**config.mk**
```make
export PLATFORM = ihp-sg13g2
export DESIGN_NAME = el2_lsu_ecc_mbank
export DESIGN_NICKNAME = d
export VERILOG_FILES = /design/src/rtl/el2_lsu_ecc_mbank.sv
export SDC_FILE = /design/constraint.sdc
export NUM_CORES = 1
export LEC_CHECK = 0
export ABC_AREA = 1
export BUFFER_PORTS_ARGS = -buffer_cell sg13g2_buf_2
export CORE_ASPECT_RATIO = 1.75
export CORE_MARGIN = 17
export CORE_UTILIZATION = 45
export CTS_CLUSTER_DIAMETER = 200
export DETAILED_ROUTE_END_ITERATION = 10
export GPL_TIMING_DRIVEN = 0
export PLACE_DENSITY = 0.71
export SYNTH_ARGS = -nofsm -noshare
export SYNTH_HDL_FRONTEND = slang
export SYNTH_SLANG_ARGS = --single-unit
```
**constraint.sdc**
```tcl
create_clock -name clk -period 1.4 [get_ports clk]
set_clock_uncertainty 0.15 [all_clocks]
set_input_delay 0 -clock clk [delete_from_list [all_inputs] [get_ports clk]]
set_output_delay 0 -clock clk [all_outputs]
set_load 0.01 [all_outputs]
```
**src/rtl/el2_lsu_ecc_mbank.sv**
```systemverilog
// Multi-bank DCCM SECDED checker/corrector with a one-entry correction write-back
// buffer and saturating single/double error statistics.
module el2_lsu_ecc_mbank #(
    parameter int unsigned NUM_BANKS  = 2,
    parameter int unsigned ADDR_WIDTH = 16,
    parameter int unsigned CNT_WIDTH  = 16,
    parameter int unsigned PIPE_STAGE = 1
) (
    input  logic                    clk,
    input  logic                    rst_l,
    input  logic                    ecc_disable,
    input  logic                    rd_valid,
    input  logic [ADDR_WIDTH-1:0]   rd_addr,
    input  logic [NUM_BANKS-1:0]    rd_bank_en,
    input  logic [32*NUM_BANKS-1:0] rd_data,
    input  logic [7*NUM_BANKS-1:0]  rd_ecc,
    output logic                    res_valid,
    output logic [32*NUM_BANKS-1:0] sec_data,
    output logic [NUM_BANKS-1:0]    single_err,
    output logic                    double_err,
    output logic                    wb_valid,
    input  logic                    wb_ready,
    output logic [ADDR_WIDTH-1:0]   wb_addr,
    output logic [NUM_BANKS-1:0]    wb_mask,
    output logic [32*NUM_BANKS-1:0] wb_data,
    output logic [7*NUM_BANKS-1:0]  wb_ecc,
    output logic                    wb_drop,
    input  logic                    cnt_clear,
    input  logic [CNT_WIDTH-1:0]    err_thresh,
    output logic [CNT_WIDTH-1:0]    err_cnt_single,
    output logic [CNT_WIDTH-1:0]    err_cnt_double,
    output logic                    err_thresh_hit
);

    localparam int unsigned DW = 32 * NUM_BANKS;
    localparam int unsigned EW = 7 * NUM_BANKS;
    localparam logic [CNT_WIDTH-1:0] CNT_MAX = '1;

    // Data-bit participation in each Hamming check bit (check bit 5 leftmost).
    localparam logic [5:0][31:0] CHK_MASK = {
        32'hFC00_0000, 32'h03FF_F800, 32'h03FC_07F0,
        32'hE3C3_C78E, 32'h9B33_366D, 32'h56AA_AD5B
    };

    typedef enum logic {
        ST_IDLE = 1'b0,
        ST_WB   = 1'b1
    } wb_state_e;

    function automatic logic [6:0] ecc_gen(input logic [31:0] d);
        logic [6:0] e;
        e = '0;
        for (int k = 0; k < 6; k++) begin
            e[k] = ^(d & CHK_MASK[k]);
        end
        e[6] = (^d) ^ (^e[5:0]);
        return e;
    endfunction

    logic [DW-1:0]         dec_data_c;
    logic [NUM_BANKS-1:0]  dec_single_c;
    logic [NUM_BANKS-1:0]  dec_double_c;
    logic [31:0]           dec_d;
    logic [6:0]            dec_e;
    logic [6:0]            dec_chk;
    logic [5:0]            dec_bsyn;
    logic [ADDR_WIDTH-1:0] res_addr;

    // Per-bank syndrome check; a single error flips the data bit whose column matches.
    always_comb begin
        dec_data_c   = rd_data;
        dec_single_c = '0;
        dec_double_c = '0;
        dec_d        = '0;
        dec_e        = '0;
        dec_chk      = '0;
        dec_bsyn     = '0;
        for (int i = 0; i < int'(NUM_BANKS); i++) begin
            dec_d = rd_data[32*i +: 32];
            dec_e = rd_ecc[7*i +: 7];
            for (int k = 0; k < 6; k++) begin
                dec_chk[k] = dec_e[k] ^ (^(dec_d & CHK_MASK[k]));
            end
            dec_chk[6] = (^dec_d) ^ (^dec_e);
            if (rd_valid && rd_bank_en[i] && !ecc_disable && (dec_chk != 7'd0)) begin
                if (dec_chk[6]) begin
                    dec_single_c[i] = 1'b1;
                    for (int j = 0; j < 32; j++) begin
                        for (int k = 0; k < 6; k++) begin
                            dec_bsyn[k] = CHK_MASK[k][j];
                        end
                        if (dec_bsyn == dec_chk[5:0]) begin
                            dec_d[j] = ~dec_d[j];
                        end
                    end
                    dec_data_c[32*i +: 32] = dec_d;
                end else begin
                    dec_double_c[i] = 1'b1;
                end
            end
        end
    end

    generate
        if (PIPE_STAGE != 0) begin : g_pipe
            logic                  res_valid_q,  res_valid_d;
            logic [DW-1:0]         sec_data_q,   sec_data_d;
            logic [NUM_BANKS-1:0]  single_err_q, single_err_d;
            logic                  double_err_q, double_err_d;
            logic [ADDR_WIDTH-1:0] res_addr_q,   res_addr_d;

            always_comb begin
                res_valid_d  = rd_valid;
                sec_data_d   = dec_data_c;
                single_err_d = dec_single_c;
                double_err_d = |dec_double_c;
                res_addr_d   = rd_addr;
            end

            always_ff @(posedge clk or negedge rst_l) begin
                if (!rst_l) begin
                    res_valid_q  <= 1'b0;
                    sec_data_q   <= '0;
                    single_err_q <= '0;
                    double_err_q <= 1'b0;
                    res_addr_q   <= '0;
                end else begin
                    res_valid_q  <= res_valid_d;
                    sec_data_q   <= sec_data_d;
                    single_err_q <= single_err_d;
                    double_err_q <= double_err_d;
                    res_addr_q   <= res_addr_d;
                end
            end

            assign res_valid  = res_valid_q;
            assign sec_data   = sec_data_q;
            assign single_err = single_err_q;
            assign double_err = double_err_q;
            assign res_addr   = res_addr_q;
        end else begin : g_comb
            assign res_valid  = rd_valid;
            assign sec_data   = dec_data_c;
            assign single_err = dec_single_c;
            assign double_err = |dec_double_c;
            assign res_addr   = rd_addr;
        end
    endgenerate

    wb_state_e             state_q, state_d;
    logic [ADDR_WIDTH-1:0] wb_addr_q, wb_addr_d;
    logic [NUM_BANKS-1:0]  wb_mask_q, wb_mask_d;
    logic [DW-1:0]         wb_data_q, wb_data_d;
    logic [EW-1:0]         wb_ecc_q, wb_ecc_d;
    logic                  wb_drop_q, wb_drop_d;
    logic [CNT_WIDTH-1:0]  err_cnt_single_q, err_cnt_single_d;
    logic [CNT_WIDTH-1:0]  err_cnt_double_q, err_cnt_double_d;
    logic                  err_thresh_hit_q, err_thresh_hit_d;
    logic                  elig_c;
    logic                  capture_c;
    logic                  drop_evt_c;

    // Write-back buffer control, error counters and threshold flag.
    always_comb begin
        elig_c           = res_valid & (|single_err) & ~double_err;
        capture_c        = 1'b0;
        drop_evt_c       = 1'b0;
        state_d          = state_q;
        wb_addr_d        = wb_addr_q;
        wb_mask_d        = wb_mask_q;
        wb_data_d        = wb_data_q;
        wb_ecc_d         = wb_ecc_q;
        wb_drop_d        = wb_drop_q;
        err_cnt_single_d = err_cnt_single_q;
        err_cnt_double_d = err_cnt_double_q;
        err_thresh_hit_d = err_thresh_hit_q;

        case (state_q)
            ST_IDLE: begin
                if (elig_c) begin
                    capture_c = 1'b1;
                    state_d   = ST_WB;
                end
            end
            ST_WB: begin
                if (wb_ready) begin
                    if (elig_c) begin
                        capture_c = 1'b1;
                    end else begin
                        state_d = ST_IDLE;
                    end
                end else if (elig_c) begin
                    drop_evt_c = 1'b1;
                end
            end
            default: state_d = ST_IDLE;
        endcase

        if (capture_c) begin
            wb_addr_d = res_addr;
            wb_mask_d = single_err;
            wb_data_d = sec_data;
            for (int i = 0; i < int'(NUM_BANKS); i++) begin
                wb_ecc_d[7*i +: 7] = ecc_gen(sec_data[32*i +: 32]);
            end
        end

        if (cnt_clear) begin
            err_cnt_single_d = '0;
            err_cnt_double_d = '0;
            err_thresh_hit_d = 1'b0;
            wb_drop_d        = 1'b0;
        end else begin
            if (elig_c && (err_cnt_single_q != CNT_MAX)) begin
                err_cnt_single_d = err_cnt_single_q + CNT_WIDTH'(1);
            end
            if (res_valid && double_err && (err_cnt_double_q != CNT_MAX)) begin
                err_cnt_double_d = err_cnt_double_q + CNT_WIDTH'(1);
            end
            err_thresh_hit_d = (err_thresh != '0) && (err_cnt_single_q >= err_thresh);
            wb_drop_d        = wb_drop_q | drop_evt_c;
        end
    end

    always_ff @(posedge clk or negedge rst_l) begin
        if (!rst_l) begin
            state_q          <= ST_IDLE;
            wb_addr_q        <= '0;
            wb_mask_q        <= '0;
            wb_data_q        <= '0;
            wb_ecc_q         <= '0;
            wb_drop_q        <= 1'b0;
            err_cnt_single_q <= '0;
            err_cnt_double_q <= '0;
            err_thresh_hit_q <= 1'b0;
        end else begin
            state_q          <= state_d;
            wb_addr_q        <= wb_addr_d;
            wb_mask_q        <= wb_mask_d;
            wb_data_q        <= wb_data_d;
            wb_ecc_q         <= wb_ecc_d;
            wb_drop_q        <= wb_drop_d;
            err_cnt_single_q <= err_cnt_single_d;
            err_cnt_double_q <= err_cnt_double_d;
            err_thresh_hit_q <= err_thresh_hit_d;
        end
    end

    assign wb_valid       = (state_q == ST_WB);
    assign wb_addr        = wb_addr_q;
    assign wb_mask        = wb_mask_q;
    assign wb_data        = wb_data_q;
    assign wb_ecc         = wb_ecc_q;
    assign wb_drop        = wb_drop_q;
    assign err_cnt_single = err_cnt_single_q;
    assign err_cnt_double = err_cnt_double_q;
    assign err_thresh_hit = err_thresh_hit_q;

endmodule

```
==> reports/metrics.cfg, run 1 <==
[synthesis]
synth-warning-count=1
netlist.top_cell.by_area=sg13g2_dfrbpq_1
synth_top_area_share_pct=42.6
syn-num-nets=1757
postSynth.topFlopCell=sg13g2_dfrbpq_1
netlist_top_cells_area=sg13g2_dfrbpq_1 (43%), sg13g2_xnor2_1 (16%), sg13g2_nand2_1 (12%), sg13g2_nand3_1 (4.4%), sg13g2_mux2_1 (4.4%)
synthCells=1639
synth_sequential_area_ratio_pct=42.6
synth.lib_cells_used.distinct=30
netlist_area_sq_um=24700
syn-mean-instance-area_sq_um=15.1
yosys_register_bits=215

[timing]
tightest_slew_ns=0.384
period_minus_slack_ns=1.82
finalSetupTns_ns=-27.32
finalHoldViolations=2
worst_setup_slack_after_layout_ns=-0.422
pins_over_their_fanout_limit=0
timing.final.setup_violations=105
final-max-slew-violation-count=0
layout_worst_path_cycle_share_pct=130
max_clock_freq_ghz=0.549
slew_headroom_pct=84.7
rsz0062_at_grt=yes
final.hold.worst_slack_ns=-0.173

[die]
initial_utilization_pct=45.7
n_tap_cell=0
fp-row-count=81
die_h_um=344
io_pins=317
core_region_area_sq_um=54100
floorplan.die_area_sq_um=72600
die_width_um=211

[setup_path]
timing_worst_setup_path_type=reg -> reg
reg2reg_from=err_cnt_single[1]
r2r_setup_slack_ns=-0.42
timing.critical_path.from_type=register
timing.critical_path.cells=nand3_1 -> buf_4 -> nor3_2 -> nand3_1 -> nor2_2 -> nand2_2 -> nor2_2 -> nand2_2 -> nor2_2 -> nand2_2 -> nor2_2 -> nand3_1 -> buf_1 -> a21oi_1
critical_path_required_ns=1.37
cp_capture_type=register
rr_worst_depth=14
worst-endpoint-arrival_ns=1.79
rr_endpoint=err_cnt_single[15]
critical-path-top-cell-by-count=sg13g2_nor2_2
timing.critical_path.max_delay_family=simple AND/OR/NAND/NOR gates
timing.critical_path.buf_inv=2
worstSetupPathDepth=14
critical_path_peak_fanout=2
cpPeakStageDelay_ns=0.19
critPathSlowestCell=sg13g2_dfrbpq_2

[clocking]
numClockSinks=215
cts_buffers=32
cts_max_path_buffers=3
cts_tree=done
clock-root-buffer=sg13g2_buf_16
cts.htree.levels=2
clk_pin_slew_worst_paths_ns=0.03
worst_skew_pair.late_latency_ns=0.25

[cells_and_area]
n_fill_cell=2431
drive_above_1_share_pct=35.5
post_layout_nonfiller_instances=2428
final_net_count=2546
final-seq-area_sq_um=10600
antennaDiodeCount=0
final_core_utilization_pct=66.5
area_delta_synth_final_pct=45.6
multi_input_comb_area_sq_um=13600

[detailed_routing]
wl_metal3_um=26600
drt_iter0_drc=1063
avgViaCountPerCell=5.87
dr_total_vias=14300
routed_wl_um=72000
drt.antenna.violating_nets=0
number_of_iterations_in_the_first_detailed_routing_pass=5
drt-wirelength-per-cell_um=29.6
wirelength_metal2_um=39200
detail_route.drc_violations=0
wl_metal4_um=6120

[place]
gpl.final_weighted_congestion=0.557
port-buffer-count=299
cell_count_after_placement=2001
detailedPlacementHpwl_um=51400

[grt]
grt_pass1_vias=13400
largest_net_degree_at_the_start_of_global_routing=9
metal3_usage_pct=16.0
grt_first_pass_wirelength_um=101000
number_of_antenna_violations_at_the_first_check_in_global_routing=0
grt_use_total_pct=12.3
globalRouteOverflowTotal=0
busiest_layer=Metal2
grt.metal2_usage_pct=34.1
gr-usage-metal4_pct=1.19

[worst_hold_path]
timing.hold.worst.start=rd_data[40]
hold_end=sec_data[40]
min_path_cells=3
timing.hold.worst.class=in -> reg

[power_and_ir_drop]
ir_drop_mv=20.7
power.total_mw=25.9
power_per_cell_area_nw_per_um2=719
power_leakage_nw=1490

[outcome]
status=complete, but fails checks
failed_checks=hold timing, setup timing

[job]
cap_viol_max_count=0

## worst max-delay path by stage
stage | from | to
after floorplan | sec_data[53] | wb_ecc[13]
after global placement | rst_l | wb_data[35]
after detailed placement | rd_data[17] | sec_data[2]
after CTS | sec_data[42] | wb_ecc[13]
after global routing | err_cnt_single[1] | err_cnt_single[14]
final | err_cnt_single[1] | err_cnt_single[15]
## where the power goes
group	switching (mW)	internal, mW
logic	5.22	4.52
registers	0.563	10.3
clock network	1.85	3.43
total	7.63	18.2
## tightest hold or removal path, cell delays in order
cell	delay (ns)
sg13g2_buf_1	0.10
sg13g2_nand2_2	0.06
sg13g2_nand2_2	0.03
## final cells by class
type	count	share of cell area, %
buffer	58	2.46
clock buffer	33	4.16
clock inverter	1	0.0151
inverter	138	2.31
multi-input combinational	1198	37.7
sequential	215	29.6
timing repair buffer	785	23.7
## metrics by stage
stage                     setup WS, ns  instance area (sq um)
after floorplan                 -0.157                  25300
after global placement           -1.68                  28000
after detailed placement        -0.863                  28500
after CTS                       -0.229                  34500
after global routing            -0.552                  36000
final                           -0.422                  36000
## cells by family after synthesis
logic type             after synthesis  synth area share (%)
buffers and inverters              226                  6.41
multiplexers                        60                  4.41
XOR/XNOR                           342                  20.1
AO/OA/AOI/OAI                       93                  3.66
flip-flops                         215                  42.6
AND/OR/NAND/NOR                    703                  22.8
## routing by layer
metal | up-vias | share of wire (%)
Metal1 | 6899 | -
Metal2 | 6642 | 54
Metal3 | 711 | 37
Metal4 | 8 | 8.5
Metal5 | - | 0.018
## layout by cell type, fill, tap and decap left out, drive strengths merged, types with 19 or more instances in the layout
| cell | Yosys | final |
|---|---|---|
| mux2 | 60 | 60 |
| nor3 | 19 | 19 |
| buf | 88 | 779 |
| inv | 138 | 139 |
| o21ai | 38 | 38 |
| nor2 | 78 | 78 |
| nand3 | 121 | 121 |
| a21oi | 36 | 36 |
| dfrbpq | 215 | 215 |
| nand2b | 27 | 27 |
| xor2 | 72 | 72 |
| xnor2 | 270 | 270 |
| nand2 | 428 | 428 |
| dlygate4sd3 | 0 | 97 |
## synthesized netlist by cell type, types with 9 or more instances
master / count
sg13g2_a21oi_1: 36
sg13g2_a22oi_1: 11
sg13g2_buf_1: 59
sg13g2_buf_2: 21
sg13g2_dfrbpq_1: 215
sg13g2_inv_1: 134
sg13g2_mux2_1: 60
sg13g2_nand2_1: 410
sg13g2_nand2_2: 18
sg13g2_nand2b_1: 27
sg13g2_nand3_1: 121
sg13g2_nand4_1: 9
sg13g2_nor2_1: 68
sg13g2_nor2_2: 10
sg13g2_nor3_1: 17
sg13g2_o21ai_1: 38
sg13g2_xnor2_1: 270
sg13g2_xor2_1: 72
## registers in the layout, indices dropped and copies added, names as in the netlist
signal             cells
double_err             1
err_cnt_double        16
err_cnt_single        16
err_thresh_hit         1
g_pipe.res_addr_q     16
res_valid              1
sec_data              64
single_err             2
wb_addr               16
wb_data               64
wb_drop                1
wb_ecc                14
wb_mask                2
wb_valid               1
## timing repair
action	in CTS	in global routing
endpoints found under the setup margin	202	185
setup buffers	254	134
hold buffers	95	2
pin swaps	208	187
resized for setup	271	177
endpoints found under the hold margin	87	4
Power figures use the tool's default switching activity.
==> run 2, diff against run 1 <==
--- a/config.mk
+++ b/config.mk
@@ -14,6 +14,7 @@
 export DETAILED_ROUTE_END_ITERATION = 10
 export GPL_TIMING_DRIVEN = 0
 export PLACE_DENSITY = 0.71
+export SETUP_SLACK_MARGIN = 0.02
 export SYNTH_ARGS = -nofsm -noshare
 export SYNTH_HDL_FRONTEND = slang
 export SYNTH_SLANG_ARGS = --single-unit
==> run 2 against run 1 <==
  * The run still ends with hold timing, setup timing unresolved
  * Combinational power down 3.4%
  * Final cell count fell by 2.3%
  * Flip-flop and latch count stayed put
  * Sequential power hardly changed
  * Register-to-register slack gained 0.06 ns
  * Worst hold slack worse by 0.038 ns
  * Sequential share of layout area increased by 0.27 points
  * Count of clock-buffer cells in the layout unchanged
  * Routed wire length is 2.8% lower
  * Global-route usage fell by 0.21 points
  * Non-clock buffer count shrank 57
  * Critical path depth is 1 lower
  * Critical path type unchanged
  * Largest cell class unchanged
  * Largest power group unchanged
==> reports/metrics.cfg, run 2 (synthesized netlist as in run 1, its figures left out) <==
[timing]
worst_setup_slack_after_layout_ns=-0.361  ; +0.0616 ns
slew_headroom_pct=85.3  ; +0.65 points
final-max-slew-violation-count=0  ; unchanged
max_clock_freq_ghz=0.568  ; +3.5%
tightest_slew_ns=0.368  ; -0.0164 ns
pins_over_their_fanout_limit=0  ; unchanged
layout_worst_path_cycle_share_pct=126  ; -4.4 points
timing.final.setup_violations=100  ; -4.8%
rsz0062_at_grt=yes
finalHoldViolations=4  ; +2
period_minus_slack_ns=1.76  ; -0.0616 ns
final.hold.worst_slack_ns=-0.211  ; -0.0379 ns

[setup_path]
critical_path_peak_fanout=3  ; +1
r2r_setup_slack_ns=-0.36  ; +0.06 ns
timing.critical_path.from_type=register
timing.critical_path.cells=nand3_1 -> nor3_2 -> nand3_1 -> nor2_2 -> nand2_2 -> nor2_2 -> nand2_2 -> nor2_2 -> nand2_2 -> nor2_2 -> nand3_1 -> nor2_2 -> nor3_2
cp_capture_type=register
timing.critical_path.buf_inv=0  ; -2
cpPeakStageDelay_ns=0.19  ; about the same
timing.critical_path.max_delay_family=simple AND/OR/NAND/NOR gates
critPathSlowestCell=sg13g2_dfrbpq_2
critical-path-top-cell-by-count=sg13g2_nor2_2
timing_worst_setup_path_type=reg -> reg
critical_path_required_ns=1.38  ; about the same
worst-endpoint-arrival_ns=1.74  ; -0.05 ns

[power_and_ir_drop]
clkPwrFrac_pct=20.7  ; +0.3 points
power_leakage_nw=1490  ; +0.40%
ir_drop_mv=17.4  ; -16%
sw_share_pct=29.1  ; -0.47 points
p_seq_share_pct=42.4  ; +0.5 points
cell_internal_pwr_mw=18.1  ; -0.62%
power_per_cell_area_nw_per_um2=718  ; -0.11%
power.share.combinational_pct=36.8  ; -0.9 points
power.switching_mw=7.42  ; -2.8%

[cells_and_area]
post_layout_nonfiller_instances=2371  ; -2.3%
antennaDiodeCount=0  ; unchanged
layout.cells.most_common=sg13g2_buf_2
most-common-layout-cells=sg13g2_buf_2 (353), sg13g2_xnor2_1 (270), sg13g2_nand2_1 (263)
area_delta_synth_final_pct=43.9
multi_input_comb_area_sq_um=13400  ; -1.1%
drive_above_1_share_pct=33.6  ; -1.9 points
final_core_utilization_pct=65.7  ; -0.78 points
final-seq-area_sq_um=10600  ; -0.26%
n_fill_cell=2551  ; +4.9%
final_net_count=2489  ; -2.2%
final_cell_area_sq_um=35500  ; -1.2%

[detailed_routing]
drt-wirelength-per-cell_um=29.5  ; -0.51%
number_of_iterations_in_the_first_detailed_routing_pass=6  ; +1
drt.antenna.violating_nets=0  ; unchanged
routed_wl_um=69900  ; -2.8%
dr_total_vias=13900  ; -2.4%
detail_route.drc_violations=0  ; unchanged
avgViaCountPerCell=5.87  ; about the same
drt_iter0_drc=928  ; -13%

[outcome]
failed_checks=hold timing, setup timing
status=complete, but fails checks

[die]
die_width_um=211  ; unchanged
initial_utilization_pct=45.7  ; unchanged
n_tap_cell=0  ; unchanged
die_h_um=344  ; unchanged
fp-row-count=81  ; unchanged
io_pins=317  ; unchanged
floorplan.die_area_sq_um=72600  ; unchanged
core_region_area_sq_um=54100  ; unchanged

[worst_hold_path]
timing.hold.worst.class=in -> reg

[place]
cell_count_after_placement=2002  ; +0.050%
gpl.final_weighted_congestion=0.550  ; -1.1%
port-buffer-count=299  ; unchanged
placed_area_sq_um=28500  ; +0.15%
detailedPlacementHpwl_um=51100  ; -0.52%

[clocking]
cts_tree=done
cts_buffers=32  ; unchanged
clock-root-buffer=sg13g2_buf_16
clk_pin_slew_worst_paths_ns=0.03  ; about the same
hold_buffers=93  ; -2.1%
cts_max_path_buffers=3  ; unchanged
numClockSinks=215  ; unchanged
worst_skew_pair.late_latency_ns=0.26  ; about the same
cts.htree.levels=2  ; unchanged

[grt]
grt_use_total_pct=12.0  ; -0.21 points
grt_pass1_vias=13400  ; -0.48%
grt.metal2_usage_pct=33.5  ; -0.60 points
largest_net_degree_at_the_start_of_global_routing=9  ; unchanged
metal3_usage_pct=15.6  ; -0.38 points
grt_first_pass_wirelength_um=99200  ; -1.8%
gr-usage-metal4_pct=1.32  ; +0.13 points
busiest_layer=Metal2
number_of_antenna_violations_at_the_first_check_in_global_routing=0  ; unchanged
globalRouteOverflowTotal=0  ; unchanged

[job]
cap_viol_max_count=0  ; unchanged

==> run 2: changes by cell type in the layout (fill, tap and decap cells not counted), sizes merged <==
cell	previous run	this run
dlygate4sd3	97	93
buf	779	726
==> run 2: final cells by class <==
class	count	share of cell area (%)
clock inverter	1	0.0153
multi-input combinational	1198	37.7
sequential	215	29.9
clock buffer	33	4.21
timing repair buffer	724	22.9
inverter	138	2.28
buffer	62	2.95
==> run 2: metal layers <==
layer	wire length, um	share of wire, %	up-vias
Metal5	54	0.077	-
Metal4	6760	9.7	16
Metal3	25200	36	712
Metal2	37900	54	6400
Metal1	-	-	6786
==> run 2: timing repair <==
item / 4_1_cts / 5_1_grt
pin swaps: 169 / 127
gates resized for setup: 233 / 148
setup endpoints to repair: 196 / 188
setup buffers: 226 / 70
cloned: 0 / 0
endpoints found under the hold margin: 90 / 4
==> run 2: power groups by stage <==
stage	combinational, mW	sequential, mW	clock [mW]
after floorplan	4.44	11.0	0
after global placement	7.17	10.9	0
after detailed placement	7.41	10.9	0
after CTS	8.69	10.8	5.32
after global routing	10.1	11.0	5.54
final	9.41	10.8	5.29
==> run 2: worst paths after layout <==
path | start | endpoint | cells after the start
max | err_cnt_single[1] | err_cnt_single[14] | 13
min in group asynchronous | rst_l | sec_data[47] | 3
max in group asynchronous | rst_l | sec_data[37] | 6
min reg2reg | wb_data[0] | wb_data[0] | 2
max reg2reg | err_cnt_single[1] | err_cnt_single[14] | 13
min | rd_data[33] | sec_data[33] | 3
==> run 2: tightest hold or removal path, cell delays in order <==
cell and delay, ns:
sg13g2_buf_2 0.07, sg13g2_nand2_1 0.04, sg13g2_nand2_1 0.05
==> run 2: through the flow <==
| stage | total power [mW] | setup slack [ns] | hold WS (ns) | TNS, ns |
|---|---|---|---|---|
| after CTS | 24.8 | -0.248 | -0.238 | -10.68 |
| after detailed placement | 18.3 | -1.02 | -0.0589 | -112.74 |
| after global routing | 26.6 | -0.445 | -0.241 | -33.58 |
| after global placement | 18.1 | -1.66 | -0.0586 | -420.51 |
| final | 25.5 | -0.361 | -0.211 | -24.63 |
| after floorplan | 15.5 | -0.157 | -0.118 | -5.74 |
